File: src/rtl/indication_pipe_packer.sv
// indication_pipe_packer: buffers heard(rindex, v) calls in a FIFO and packs them into 144-bit pipe words
module indication_pipe_packer #(
  parameter int          DEPTH     = 2,
  parameter logic [15:0] METHOD_ID = 16'd0,
  parameter int          CNT_W     = 32
) (
  input  logic             CLK,
  input  logic             nRST,
  input  logic             heard__ENA,
  input  logic [7:0]       heard_rindex,
  input  logic [31:0]      heard_v,
  output logic             heard__RDY,
  output logic             enq__ENA,
  output logic [143:0]     enq_v,
  input  logic             enq__RDY,
  output logic [CNT_W-1:0] msg_count,
  output logic             proto_err
);
  localparam int AW = $clog2(DEPTH);
  logic [AW-1:0]    wr_ptr_q, wr_ptr_d, rd_ptr_q, rd_ptr_d;
  logic [AW:0]      occ_q, occ_d;
  logic [CNT_W-1:0] cnt_q, cnt_d;
  logic             err_q, err_d;
  logic [39:0]      mem_q [DEPTH];
  logic             full, empty, wr_en, rd_en;
  logic [39:0]      head;
  assign full       = occ_q == (AW+1)'(DEPTH);
  assign empty      = occ_q == '0;
  assign heard__RDY = !full;
  assign wr_en      = heard__ENA && !full;
  assign enq__ENA   = !empty && enq__RDY;
  assign rd_en      = enq__ENA;
  assign head       = mem_q[rd_ptr_q];
  assign enq_v      = empty ? '0 : {METHOD_ID, 88'h0, head};
  assign msg_count  = cnt_q;
  assign proto_err  = err_q;
  always_comb begin
    wr_ptr_d = wr_en ? wr_ptr_q + AW'(1) : wr_ptr_q;
    rd_ptr_d = rd_en ? rd_ptr_q + AW'(1) : rd_ptr_q;
    occ_d    = occ_q + (AW+1)'(wr_en) - (AW+1)'(rd_en);
    cnt_d    = rd_en ? cnt_q + CNT_W'(1) : cnt_q;
    err_d    = err_q | (heard__ENA & full);
  end
  always_ff @(posedge CLK or negedge nRST) begin
    if (!nRST) begin
      wr_ptr_q <= '0;
      rd_ptr_q <= '0;
      occ_q    <= '0;
      cnt_q    <= '0;
      err_q    <= 1'b0;
    end else begin
      wr_ptr_q <= wr_ptr_d;
      rd_ptr_q <= rd_ptr_d;
      occ_q    <= occ_d;
      cnt_q    <= cnt_d;
      err_q    <= err_d;
    end
  end
  always_ff @(posedge CLK) begin
    if (wr_en) mem_q[wr_ptr_q] <= {heard_rindex, heard_v};
  end
endmodule

File: config.mk
export PLATFORM = ihp-sg13g2
export DESIGN_NAME = indication_pipe_packer
export DESIGN_NICKNAME = d
export VERILOG_FILES = /design/src/rtl/indication_pipe_packer.sv
export SDC_FILE = /design/constraint.sdc
export NUM_CORES = 1
export LEC_CHECK = 0
export BUFFER_PORTS_ARGS = -buffer_cell sg13g2_buf_2
export CAP_MARGIN = 15
export CORE_MARGIN = 35
export CORE_UTILIZATION = 46
export CTS_CLUSTER_DIAMETER = 200
export CTS_CLUSTER_SIZE = 4
export DETAILED_ROUTE_END_ITERATION = 12
export GPL_TIMING_DRIVEN = 0
export PLACE_DENSITY = 0.76
export SYNTH_ARGS = -nofsm -noshare
export SYNTH_HDL_FRONTEND = slang
export SYNTH_SLANG_ARGS = --single-unit
export TNS_END_PERCENT = 20
File: constraint.sdc
create_clock -name CLK -period 1.1 [get_ports CLK]
set_input_delay 0.055 -clock CLK [delete_from_list [all_inputs] [get_ports CLK]]
set_output_delay 0.055 -clock CLK [all_outputs]
set_load 0.03 [all_outputs]
# Yosys cells after proc, flatten, opt, wreduce, memory -nomap -nowiden
# Memory sizes are Yosys's and may differ from the RTL's.
# Cells that the tools add are included.
# word_totals
regBits,37
wordCells,22
inputBits,44
output_inout_bits,179
mem_bits_rw,80
n_memories,1
# op_classes
n_reduce_logical,5
addsub,5
bitwise,2
n_eq_ne,1
mux,3
# mem_list
memory,words,word_bits,read_ports,rd_clocked_by_memory_dff,write_ports,line_no,source
mem_q,2,40,1,0,1,24,logic [39:0] mem_q [DEPTH];
# op_table
operator,n
40-bit two-way mux,1
"32-bit by 1-bit adder with 32-bit output, second input constant",1
"1-bit adder, second input constant",2
2-bit by 1-bit adder with 2-bit output,1
"2-bit == test, second input constant",1
1-bit logical AND,2
1-bit zero test,2
2-bit zero test,1
1-bit two-way mux,2
2-bit by 1-bit subtractor with 2-bit output,1
1-bit AND,1
1-bit OR,1

# Depth between registers and ports, before layout
# Gate-level depths: netlist of run 1.
# logic_depth
ltp_word,5
depth_mapped,8
depth_no_buf,5

# Worst setup path before layout of run 1
# OpenSTA, ideal clock, no wires.
# synth_timing
path_kind,register -> register
from,"register cnt_q[9], in the netlist msg_count[9]"
to,"register cnt_q[29], in the netlist msg_count[29]"
t_arrival_ns,1.132
slack_ns,-0.158
n_path_buf,2
period_less_slack_ns,1.258
setup_time_ns,0.127
path_stages_with_launch,7
required_ns,0.973
cell_sequence,dfrbpq_1 buf_8 nand4_1 or4_1 buf_4 nor4_2 xor2_1
# synth_via
elab_chain_len,1
# synth_rtl
element,line_no,source
"start, declared",22,"logic [CNT_W-1:0] cnt_q, cnt_d;"
"start signal, assigned",55,cnt_q <= cnt_d;
32-bit by 1-bit adder with 32-bit output,41,cnt_d = rd_en ? cnt_q + CNT_W'(1) : cnt_q;
# No other way between the ends.
# A chain may end at the register's enable or synchronous reset.

# Worst setup path after layout of run 1
# layout_timing
from,"register cnt_q[11], in the netlist msg_count[11]"
to,"register cnt_q[31], in the netlist msg_count[31]"
# Same word-level chain as after synthesis.

==> results of run 1 <==
-- synthesized netlist by cell type --
cell type	count	area, µm²
buf_1	119	864
dfrbpq_1	117	5730
mux2_1	80	1450
nand2_1	51	370
a21oi_1	43	390
nand2b_1	41	372
xnor2_1	21	305
nand3_1	14	127
xor2_1	13	189
nand4_1	11	120
buf_2	10	90.7
nor3_1	10	90.7
inv_1	6	32.7
buf_8	4	94.3
nor2_1	4	29.0
nor4_2	4	87.1
buf_4	3	43.5
o21ai_1	3	27.2
and4_1	2	29.0
nor2b_1	2	18.1
or4_1	2	29.0
a21o_1	1	12.7
nor2_2	1	10.9
nor4_1	1	10.9
tiehi	1	7.26
tielo	1	7.26
-- worst max path at each step --
stage / endpoint / slack, ps / cells past startpoint
2_1_floorplan: msg_count[30] / -70 / 5
3_3_place_gp: msg_count[31] / -110 / 6
3_5_place_dp: msg_count[16] / -320 / 9
4_1_cts: mem_q[0][4] / -100 / 8
5_1_grt: enq_v[15] / -190 / 6
6_report: msg_count[31] / -130 / 6
-- timing repair --
action                     in CTS  in global routing
hold endpoints to repair       84                  2
setup buffers                  15                 23
gates cloned                    0                  0
pin swaps                      30                 22
hold buffers                   42                  1
gates resized for setup       171                 67
setup endpoints to repair     128                138
-- stage by stage --
step / utilization / total power (W)
after floorplan: - / 0.0121
after global placement: 0.583 / 0.0136
after detailed placement: 0.593 / 0.0139
after CTS: 0.749 / 0.0220
after global routing: 0.786 / 0.0241
final: 0.786 / 0.0232
-- final cells by class --
| type | instances | area [µm²] | share of cell area |
|---|---|---|---|
| buffer | 133 | 1440 | 0.0824 |
| clock buffer | 50 | 1510 | 0.0862 |
| clock inverter | 11 | 59.9 | 0.00342 |
| inverter | 6 | 34.5 | 0.00197 |
| multi-input combinational | 304 | 3920 | 0.224 |
| sequential | 117 | 5760 | 0.328 |
| tie | 184 | 1340 | 0.0762 |
| timing repair buffer | 227 | 3470 | 0.198 |
-- metal layers --
layer   vias up  part of all wire  track usage
Metal3      133              0.37        0.114
Metal4        0             0.025            0
Metal1     2630                 -            -
Metal2     2299              0.60        0.216
Metal5        -                 0            0
-- critical path, stage by stage (launching register included) --
cell      delay, ps
dfrbpq_2        200
nand4_1         130
buf_2           110
or4_1           230
buf_8           100
nor4_2          170
xor2_1          160
-- state kept, by name, indices dropped and copies added (netlist names) --
| signal | flops |
|---|---|
| mem_q | 80 |
| msg_count | 32 |
| occ_q | 2 |
| proto_err | 1 |
| rd_ptr_q | 1 |
| wr_ptr_q | 1 |
-- layout by cell type (no fill, tap or decap), types with 41 or more instances in the layout --
| cell type | Yosys | routed |
|---|---|---|
| tielo | 1 | 104 |
| buf_8 | 4 | 88 |
| buf_2 | 10 | 96 |
| dfrbpq_1 | 117 | 104 |
| nand2_1 | 51 | 46 |
| mux2_1 | 80 | 80 |
| tiehi | 1 | 80 |
| dlygate4sd3_1 | 0 | 43 |
| nand2b_1 | 41 | 41 |
| buf_1 | 119 | 137 |
-- cell families after synthesis --
family                 synth area share
buffers and inverters             0.107
other                           0.00138
XOR/XNOR                         0.0468
AO/OA/AOI/OAI                    0.0408
flip-flops                        0.544
multiplexers                      0.138
AND/OR/NAND/NOR                   0.123
-- power by group through the flow --
stage / clock, W / sequential [W] / combinational (W)
after floorplan: 0 / 0.00855 / 0.00357
after global placement: 0 / 0.00857 / 0.00506
after detailed placement: 0 / 0.00864 / 0.00529
after CTS: 0.00612 / 0.00862 / 0.00728
after global routing: 0.00640 / 0.00879 / 0.00891
final: 0.00611 / 0.00868 / 0.00846
==> out/qor.csv, run 1 <==
metric,value,unit
post-synthesis sequential area ratio,0.544,
Filler cells,781,
max-cap viol count,0,
Nets,1066,
final-report setup violation count,87,
sequential share of power,0.373,
failing checks,"max-fanout violations, negative setup slack",
Num CTS Buffers,49,
DRC viols,0,
max-fanout violation count,1,
clock skew,7.36,ps
Antenna diodes,0,
Core ar.,22300,µm²
vias post-DR,5062,
CTS clock-pin slew for the worst setup and hold paths,20,ps
Post-DRT Antenna Nets,0,
Critical Path Source,msg_count[11],
fin area,17500,µm²
GP Congestion,0.563,
Clock Power Share,0.263,
TritonCTS clock tree,done,
H-tree depth,5,
Pint,0.0171,W
synth-to-layout area growth,66.3,%
Metal3 wire length,11900,µm
critical path type,flip-flop to flip-flop,
Reg2Reg Depth,6,
worst vdd ir,21.7,mV
"Cell Area, Synth",10500,µm²
total wire length,31700,µm
WP data arrival,1470,ps
Post-Place Cell Area,13200,µm²
Synth cell types,26,
post-synthesis average cell area,18.7,µm²
WP data required,1330,ps
final worst setup slack,-134,ps
Vias/cell,4.91,
Startpoint Class,flip-flop,
Overflow after GRT,0,
DIE AREA,49000,µm²
num ports,223,
final-report hold violation count,0,
later-pin clock latency in the skew report,370,ps
cell row count,39,
Synth Register Bits,117,
ratio of total power to cell area,1330,nW/µm²
n_taps,0,
Net Switching,0.00618,W
clock buffer depth,3,
pin count of the biggest net entering global routing,17,
crit path capture type,flip-flop,
Worst Max-Slew Pin Slew,417,ps
Layout Cells excl Fill,1032,
max-slew violations,0,
Max-slew headroom,0.834,
Critical R2R Capture,msg_count[31],
WHS,28.5,ps
Sw Ratio,0.266,
GRT Total Usage,0.0798,
WL/cell,30.7,µm
Starting Density,0.473,
Port Buffer Count,117,
Die Span Y,221,µm
first-pass GRT wire length,42300,µm
RSZ-0062 raised after global routing,yes,
Inst Count DP,893,
leak pwr,506,nW
part of the cycle the worst path needs,1.12,
DR iter-0 viols,298,
Post-Syn Instances,565,
startpoint of the worst register-to-register path,msg_count[11],
f_max,810,MHz
Metal4 WL,792,µm
Tightest Hold Check Type,input pin to asynchronous set/reset pin,
initial antenna violation count,0,
Synth Warn #,1,
share of layout cells above drive strength 1,0.285,
total clock sinks,117,
vias in the first global route,5179,
dpl hpwl,21400,µm
critical path peak fanout,5,
dpl ws,-317,ps
die width,221,µm
reg2reg setup slack,-130,ps
outcome,"finished, violations left",
DR pass1 iterations,4,
combinational power share,0.364,
Setup TNS,-4930,ps
Root Driver,buf_8,
post-layout min period,1230,ps
Routed Metal2 length,19000,µm
No activity file was read; power rests on OpenSTA's default activity.
==> run 2, diff against run 1 <==
--- a/config.mk
+++ b/config.mk
@@ -13,8 +13,9 @@
 export CTS_CLUSTER_SIZE = 4
 export DETAILED_ROUTE_END_ITERATION = 12
 export GPL_TIMING_DRIVEN = 0
+export HOLD_SLACK_MARGIN = 0.03
 export PLACE_DENSITY = 0.76
 export SYNTH_ARGS = -nofsm -noshare
 export SYNTH_HDL_FRONTEND = slang
 export SYNTH_SLANG_ARGS = --single-unit
-export TNS_END_PERCENT = 20
+export TNS_END_PERCENT = 5
==> run 2 against run 1 <==
The run still ends with max-fanout violations, negative setup slack unresolved; worst setup slack better by 2.5 ps; clock power fell by 2%; flip-flop and latch count is the same; final area shrank 0.52%; sequential power barely moved; fmax rose by 0.20%; register-to-register slack is essentially flat; first-iteration DRC count shrank 23%; critical path depth up 2; global-route usage is 0.48 points lower; non-clock buffer count decreased by 3; critical endpoint is now msg_count[27].
==> out/qor.csv, run 2 (same netlist as run 1, synthesis figures left out) <==
metric,value,unit,change
leak pwr,497,nW,-1.9%
share of layout cells above drive strength 1,0.294,,+0.00889
max FFs per register,80,,unchanged
startpoint of the worst register-to-register path,occ_q[0],,
f_max,812,MHz,+0.20%
RSZ-0062 raised after global routing,yes,,
critical path type,flip-flop to flip-flop,,
Port Buffer Count,117,,unchanged
Hold Path Origin,heard_v[15],,
hold depth,3,,
part of the cycle the worst path needs,1.12,,-0.00224
GP Congestion,0.561,,-0.30%
"commonest non-fill, non-tap cell in the layout",buf_1,,
dpl hpwl,21300,µm,-0.57%
total power,0.0229,W,-1.3%
vias post-DR,4913,,-2.9%
later-pin clock latency in the skew report,360,ps,about the same
Startpoint Class,flip-flop,,
Worst Max-Slew Pin Slew,360,ps,-57.3 ps
Reg2Reg Depth,8,,+2
Nets,1063,,-0.28%
crit path capture type,flip-flop,,
Num CTS Buffers,49,,unchanged
max-slew violations,0,,unchanged
Metal3 wire length,10800,µm,-9.1%
Starting Density,0.473,,unchanged
total clock sinks,117,,unchanged
Antenna diodes,0,,unchanged
max-fanout violation count,1,,unchanged
Critical R2R Capture,msg_count[27],,
Vias/cell,4.78,,-2.6%
Root Driver,buf_8,,
Post-DRT Antenna Nets,0,,unchanged
outcome,"finished, violations left",,
Post-Place Cell Area,13100,µm²,-0.48%
Layout Utilization,0.782,,-0.00407
Die Span Y,221,µm,unchanged
worst vdd ir,15.2,mV,-30%
highest-count cells in the layout ignoring fill and taps,"buf_1 (134), tielo (104), dfrbpq_1 (102)",,
vias in the first global route,5089,,-1.7%
DR iter-0 viols,228,,-23%
initial antenna violation count,0,,unchanged
n_taps,0,,unchanged
first-pass GRT wire length,40500,µm,-4.5%
Core ar.,22300,µm²,unchanged
synth-to-layout area growth,65.4,%,
Filler cells,843,,+7.9%
Metal4 WL,480,µm,-39%
DIE AREA,49000,µm²,unchanged
WL/cell,28.8,µm,-6.1%
failing checks,"max-fanout violations, negative setup slack",,
Largest Register,mem_q,,
clock skew,5.27,ps,-2.09 ps
Max-slew headroom,0.857,,+0.0228
TritonCTS clock tree,done,,
CTS clock-pin slew for the worst setup and hold paths,20,ps,about the same
DRC viols,0,,unchanged
GRT Total Usage,0.0750,,-0.00477
die width,221,µm,unchanged
worst hold endpoint,mem_q[0][15],,
num ports,223,,unchanged
ratio of total power to cell area,1320,nW/µm²,-0.80%
DR pass1 iterations,4,,unchanged
fin area,17400,µm²,-0.52%
Overflow after GRT,0,,unchanged
final worst setup slack,-132,ps,+2.46 ps
reg2reg setup slack,-130,ps,about the same
max-cap viol count,0,,unchanged
critical path peak fanout,8,,+3
final-report hold violation count,0,,unchanged
Tightest Hold Check Type,input pin to flip-flop,,
cell row count,39,,unchanged
clock buffer depth,3,,unchanged
total wire length,29600,µm,-6.5%
post-layout min period,1230,ps,-2.46 ps
final-report setup violation count,87,,unchanged
WP data required,1330,ps,about the same
Routed Metal2 length,18400,µm,-3.6%
pin count of the biggest net entering global routing,17,,unchanged
H-tree depth,5,,unchanged
WP data arrival,1460,ps,about the same
## run 2: cell types whose count changed in the layout (fill, tap and decap cells not counted), moves of 2 or more
| cell | change |
|---|---|
| nand2_1 | -3 |
| buf_8 | +3 |
| a21oi_1 | -5 |
| nand2_2 | +3 |
| buf_1 | -3 |
| dfrbpq_1 | -2 |
| dfrbpq_2 | +2 |
| a21oi_2 | +5 |
| buf_16 | -4 |
## run 2: per-layer routing
layer   up-vias  GRT usage  share of wire
Metal2     2205      0.205           0.62
Metal5        -          0        0.00057
Metal3       81      0.106           0.36
Metal1     2623          -              -
Metal4        4          0          0.016
## run 2: worst max-delay path: stages, from the launching register on
cell and delay, ps:
dfrbpq_2 210, o21ai_1 80, buf_4 90, or4_1 230, buf_8 100, buf_16 70
buf_16 70, nor3_2 110, xor2_1 140
## run 2: report_power, final
part,switching (W),internal (W)
clock network,0.00167,0.00433
logic,0.00361,0.00467
registers,0.000646,0.00802
## run 2: worst max-delay path by stage
stage                             from       endpoint  cells after the start
final                         occ_q[0]  msg_count[27]                      8
after global placement    msg_count[9]  msg_count[30]                      6
after detailed placement      occ_q[1]    mem_q[1][4]                      8
after CTS                     occ_q[0]      enq_v[11]                      6
after floorplan           msg_count[9]  msg_count[30]                      6
after global routing          occ_q[0]  msg_count[27]                      8
## run 2: through the flow
step                      setup slack (ps)  hold WS (ps)  TNS (ps)  cells
after floorplan                      -67.4           136     -1790    747
after global placement                -114           242     -5870    864
after detailed placement              -301           242    -21870    893
after CTS                            -98.2           232     -4600   1010
after global routing                  -190           236    -12570   1028
final                                 -132           259     -4040   1028
## run 2: cell type report
type                    count  area (µm²)  area share
flip-flops and latches    117        5760       0.330
multi-input cells         304        3960       0.227
repair buffers            225        3480       0.200
clock buffers              49        1500      0.0863
tie cells                 184        1340      0.0766
plain buffers             132        1300      0.0748
clock inverters            11        59.9     0.00343
inverters                   6        34.5     0.00198
## run 2: what timing repair did
action / CTS / global route
hold buffers: 44 / 0
setup endpoints to repair: 126 / 128
pin swaps: 27 / 30
resized for setup: 189 / 63
setup buffers: 16 / 19
endpoints found under the hold margin: 89 / 0
==> run 3, diff against run 2 <==
--- a/config.mk
+++ b/config.mk
@@ -14,7 +14,7 @@
 export DETAILED_ROUTE_END_ITERATION = 12
 export GPL_TIMING_DRIVEN = 0
 export HOLD_SLACK_MARGIN = 0.03
-export PLACE_DENSITY = 0.76
+export PLACE_DENSITY = 0.84
 export SYNTH_ARGS = -nofsm -noshare
 export SYNTH_HDL_FRONTEND = slang
 export SYNTH_SLANG_ARGS = --single-unit
==> run 3 against run 2 <==
Worst setup slack worse by 18 ps; largest cell class unchanged; hold slack lost 7.1 ps; fmax fell by 1.5%; sequential share of layout area rose by 0.40 points; non-clock buffer count up 2; the run still ends with max-fanout violations, negative setup slack unresolved; die area stayed put; sequential power barely moved; total power is 1.4% lower; flip-flop and latch count unchanged; critical path depth is 1 lower.
==> out/qor.csv, run 3 (same netlist as run 1, synthesis figures left out) <==
metric,value,unit,change
Die Span Y,221,µm,unchanged
f_max,800,MHz,-1.5%
initial antenna violation count,0,,unchanged
Vias/cell,4.91,,+2.8%
cell row count,39,,unchanged
critical path type,flip-flop to flip-flop,,
Largest Register,mem_q,,
H-tree depth,5,,unchanged
TritonCTS clock tree,done,,
critical path peak fanout,8,,unchanged
pin count of the biggest net entering global routing,17,,unchanged
CTS clock-pin slew for the worst setup and hold paths,30,ps,about the same
n_taps,0,,unchanged
Worst Max-Slew Pin Slew,384,ps,+24.1 ps
RSZ-0062 raised after global routing,yes,,
share of layout cells above drive strength 1,0.292,,-0.00154
GP Congestion,0.558,,-0.64%
DIE AREA,49000,µm²,unchanged
Metal4 WL,455,µm,-5.2%
post-layout min period,1250,ps,+18.3 ps
dpl hpwl,21500,µm,+1.3%
vias in the first global route,5106,,+0.33%
part of the cycle the worst path needs,1.14,,+0.0166
Root Driver,buf_8,,
Antenna diodes,0,,unchanged
final-report hold violation count,0,,unchanged
first-pass GRT wire length,41800,µm,+3.2%
die width,221,µm,unchanged
Metal3 wire length,10800,µm,-0.25%
highest-count cells in the layout ignoring fill and taps,"buf_1 (132), tielo (104), dfrbpq_1 (103)",,
Layout Utilization,0.773,,-0.00969
DRC viols,0,,unchanged
"commonest non-fill, non-tap cell in the layout",buf_1,,
WL/cell,29.9,µm,+3.7%
WP data required,1340,ps,about the same
outcome,"finished, violations left",,
final worst setup slack,-150,ps,-18.3 ps
worst vdd ir,32.5,mV,+110%
Starting Density,0.473,,unchanged
WHS,252,ps,-7.10 ps
clock skew,6.31,ps,+1.04 ps
Routed Metal2 length,19600,µm,+6.6%
max-slew violations,0,,unchanged
Port Buffer Count,117,,unchanged
Startpoint Class,flip-flop,,
vias post-DR,5058,,+3.0%
leak pwr,508,nW,+2.3%
Core ar.,22300,µm²,unchanged
total wire length,30800,µm,+3.9%
later-pin clock latency in the skew report,360,ps,about the same
Overflow after GRT,0,,unchanged
max FFs per register,80,,unchanged
max-fanout violation count,1,,unchanged
DR iter-0 viols,274,,+20%
Post-DRT Antenna Nets,0,,unchanged
GRT Total Usage,0.0779,,+0.00294
dpl ws,-292,ps,+9.80 ps
total clock sinks,117,,unchanged
Max-slew headroom,0.847,,-0.00960
WP data arrival,1490,ps,+30 ps
final-report setup violation count,103,,+18%
max-cap viol count,0,,unchanged
total power,0.0226,W,-1.4%
num ports,223,,unchanged
Tightest Hold Check Type,input pin to flip-flop,,
ratio of total power to cell area,1310,nW/µm²,-0.21%
Nets,1065,,+0.19%
crit path capture type,flip-flop,,
Num CTS Buffers,49,,unchanged
synth-to-layout area growth,63.4,%,
clock buffer depth,3,,unchanged
failing checks,"max-fanout violations, negative setup slack",,
DR pass1 iterations,4,,unchanged
-- run 3: changes by cell type in the layout (fill, tap and decap cells not counted), moves of 2 or more --
cell / change
nand2_1: +5
nand2_2: -5
buf_4: +11
buf_8: -2
buf_2: +2
buf_16: -7
buf_1: -2
-- run 3: critical path: stages, from the launching register on --
cell	delay, ps
dfrbpq_2	180
nand4_1	190
or4_1	280
buf_8	100
buf_16	70
buf_16	70
nor3_2	100
xor2_1	120
-- run 3: final cells by class --
cell class / instances / area [µm²]
flip-flops and latches: 117 / 5760
fillers: 829 / 5070
multi-input cells: 304 / 3940
repair buffers: 228 / 3330
clock buffers: 49 / 1500
tie cells: 184 / 1340
plain buffers: 131 / 1260
clock inverters: 11 / 59.9
inverters: 6 / 34.5
-- run 3: per-stage QoR --
stage | cell area, µm² | TNS, ps | cells
after global routing | 17200 | -13390 | 1030
after CTS | 16800 | -3440 | 1017
after global placement | 12900 | -6500 | 864
after detailed placement | 13100 | -23510 | 893
after floorplan | 11900 | -1790 | 747
final | 17200 | -6480 | 1030
-- run 3: final timing paths --
path / cells past startpoint / from / slack, ps / to
max reg2reg: 7 / msg_count[6] / -150 / msg_count[21]
min in group asynchronous: 3 / nRST / 380 / msg_count[22]
min: 3 / heard_rindex[6] / 250 / mem_q[0][38]
min reg2reg: 1 / msg_count[31] / 270 / msg_count[31]
max: 7 / msg_count[6] / -150 / msg_count[21]
max in group asynchronous: 4 / nRST / 420 / msg_count[27]
-- run 3: what timing repair did --
action                                  CTS  global route
hold buffers                             44             0
setup buffers                            25            13
resized for setup                       201            38
endpoints found under the setup margin  127           139
pin swaps                                32            16
hold endpoints to repair                 85             0
-- run 3: layer usage --
metal	vias to the layer above	GRT usage	share of wire
Metal5	-	0	0
Metal1	2626	-	-
Metal4	2	0	0.015
Metal2	2337	0.221	0.64
Metal3	93	0.103	0.35
-- run 3: report_power, final --
group / switching (W) / internal (W)
clock: 0.00172 / 0.00433
combinational: 0.00364 / 0.00427
sequential: 0.000640 / 0.00801
total: 0.00600 / 0.0166
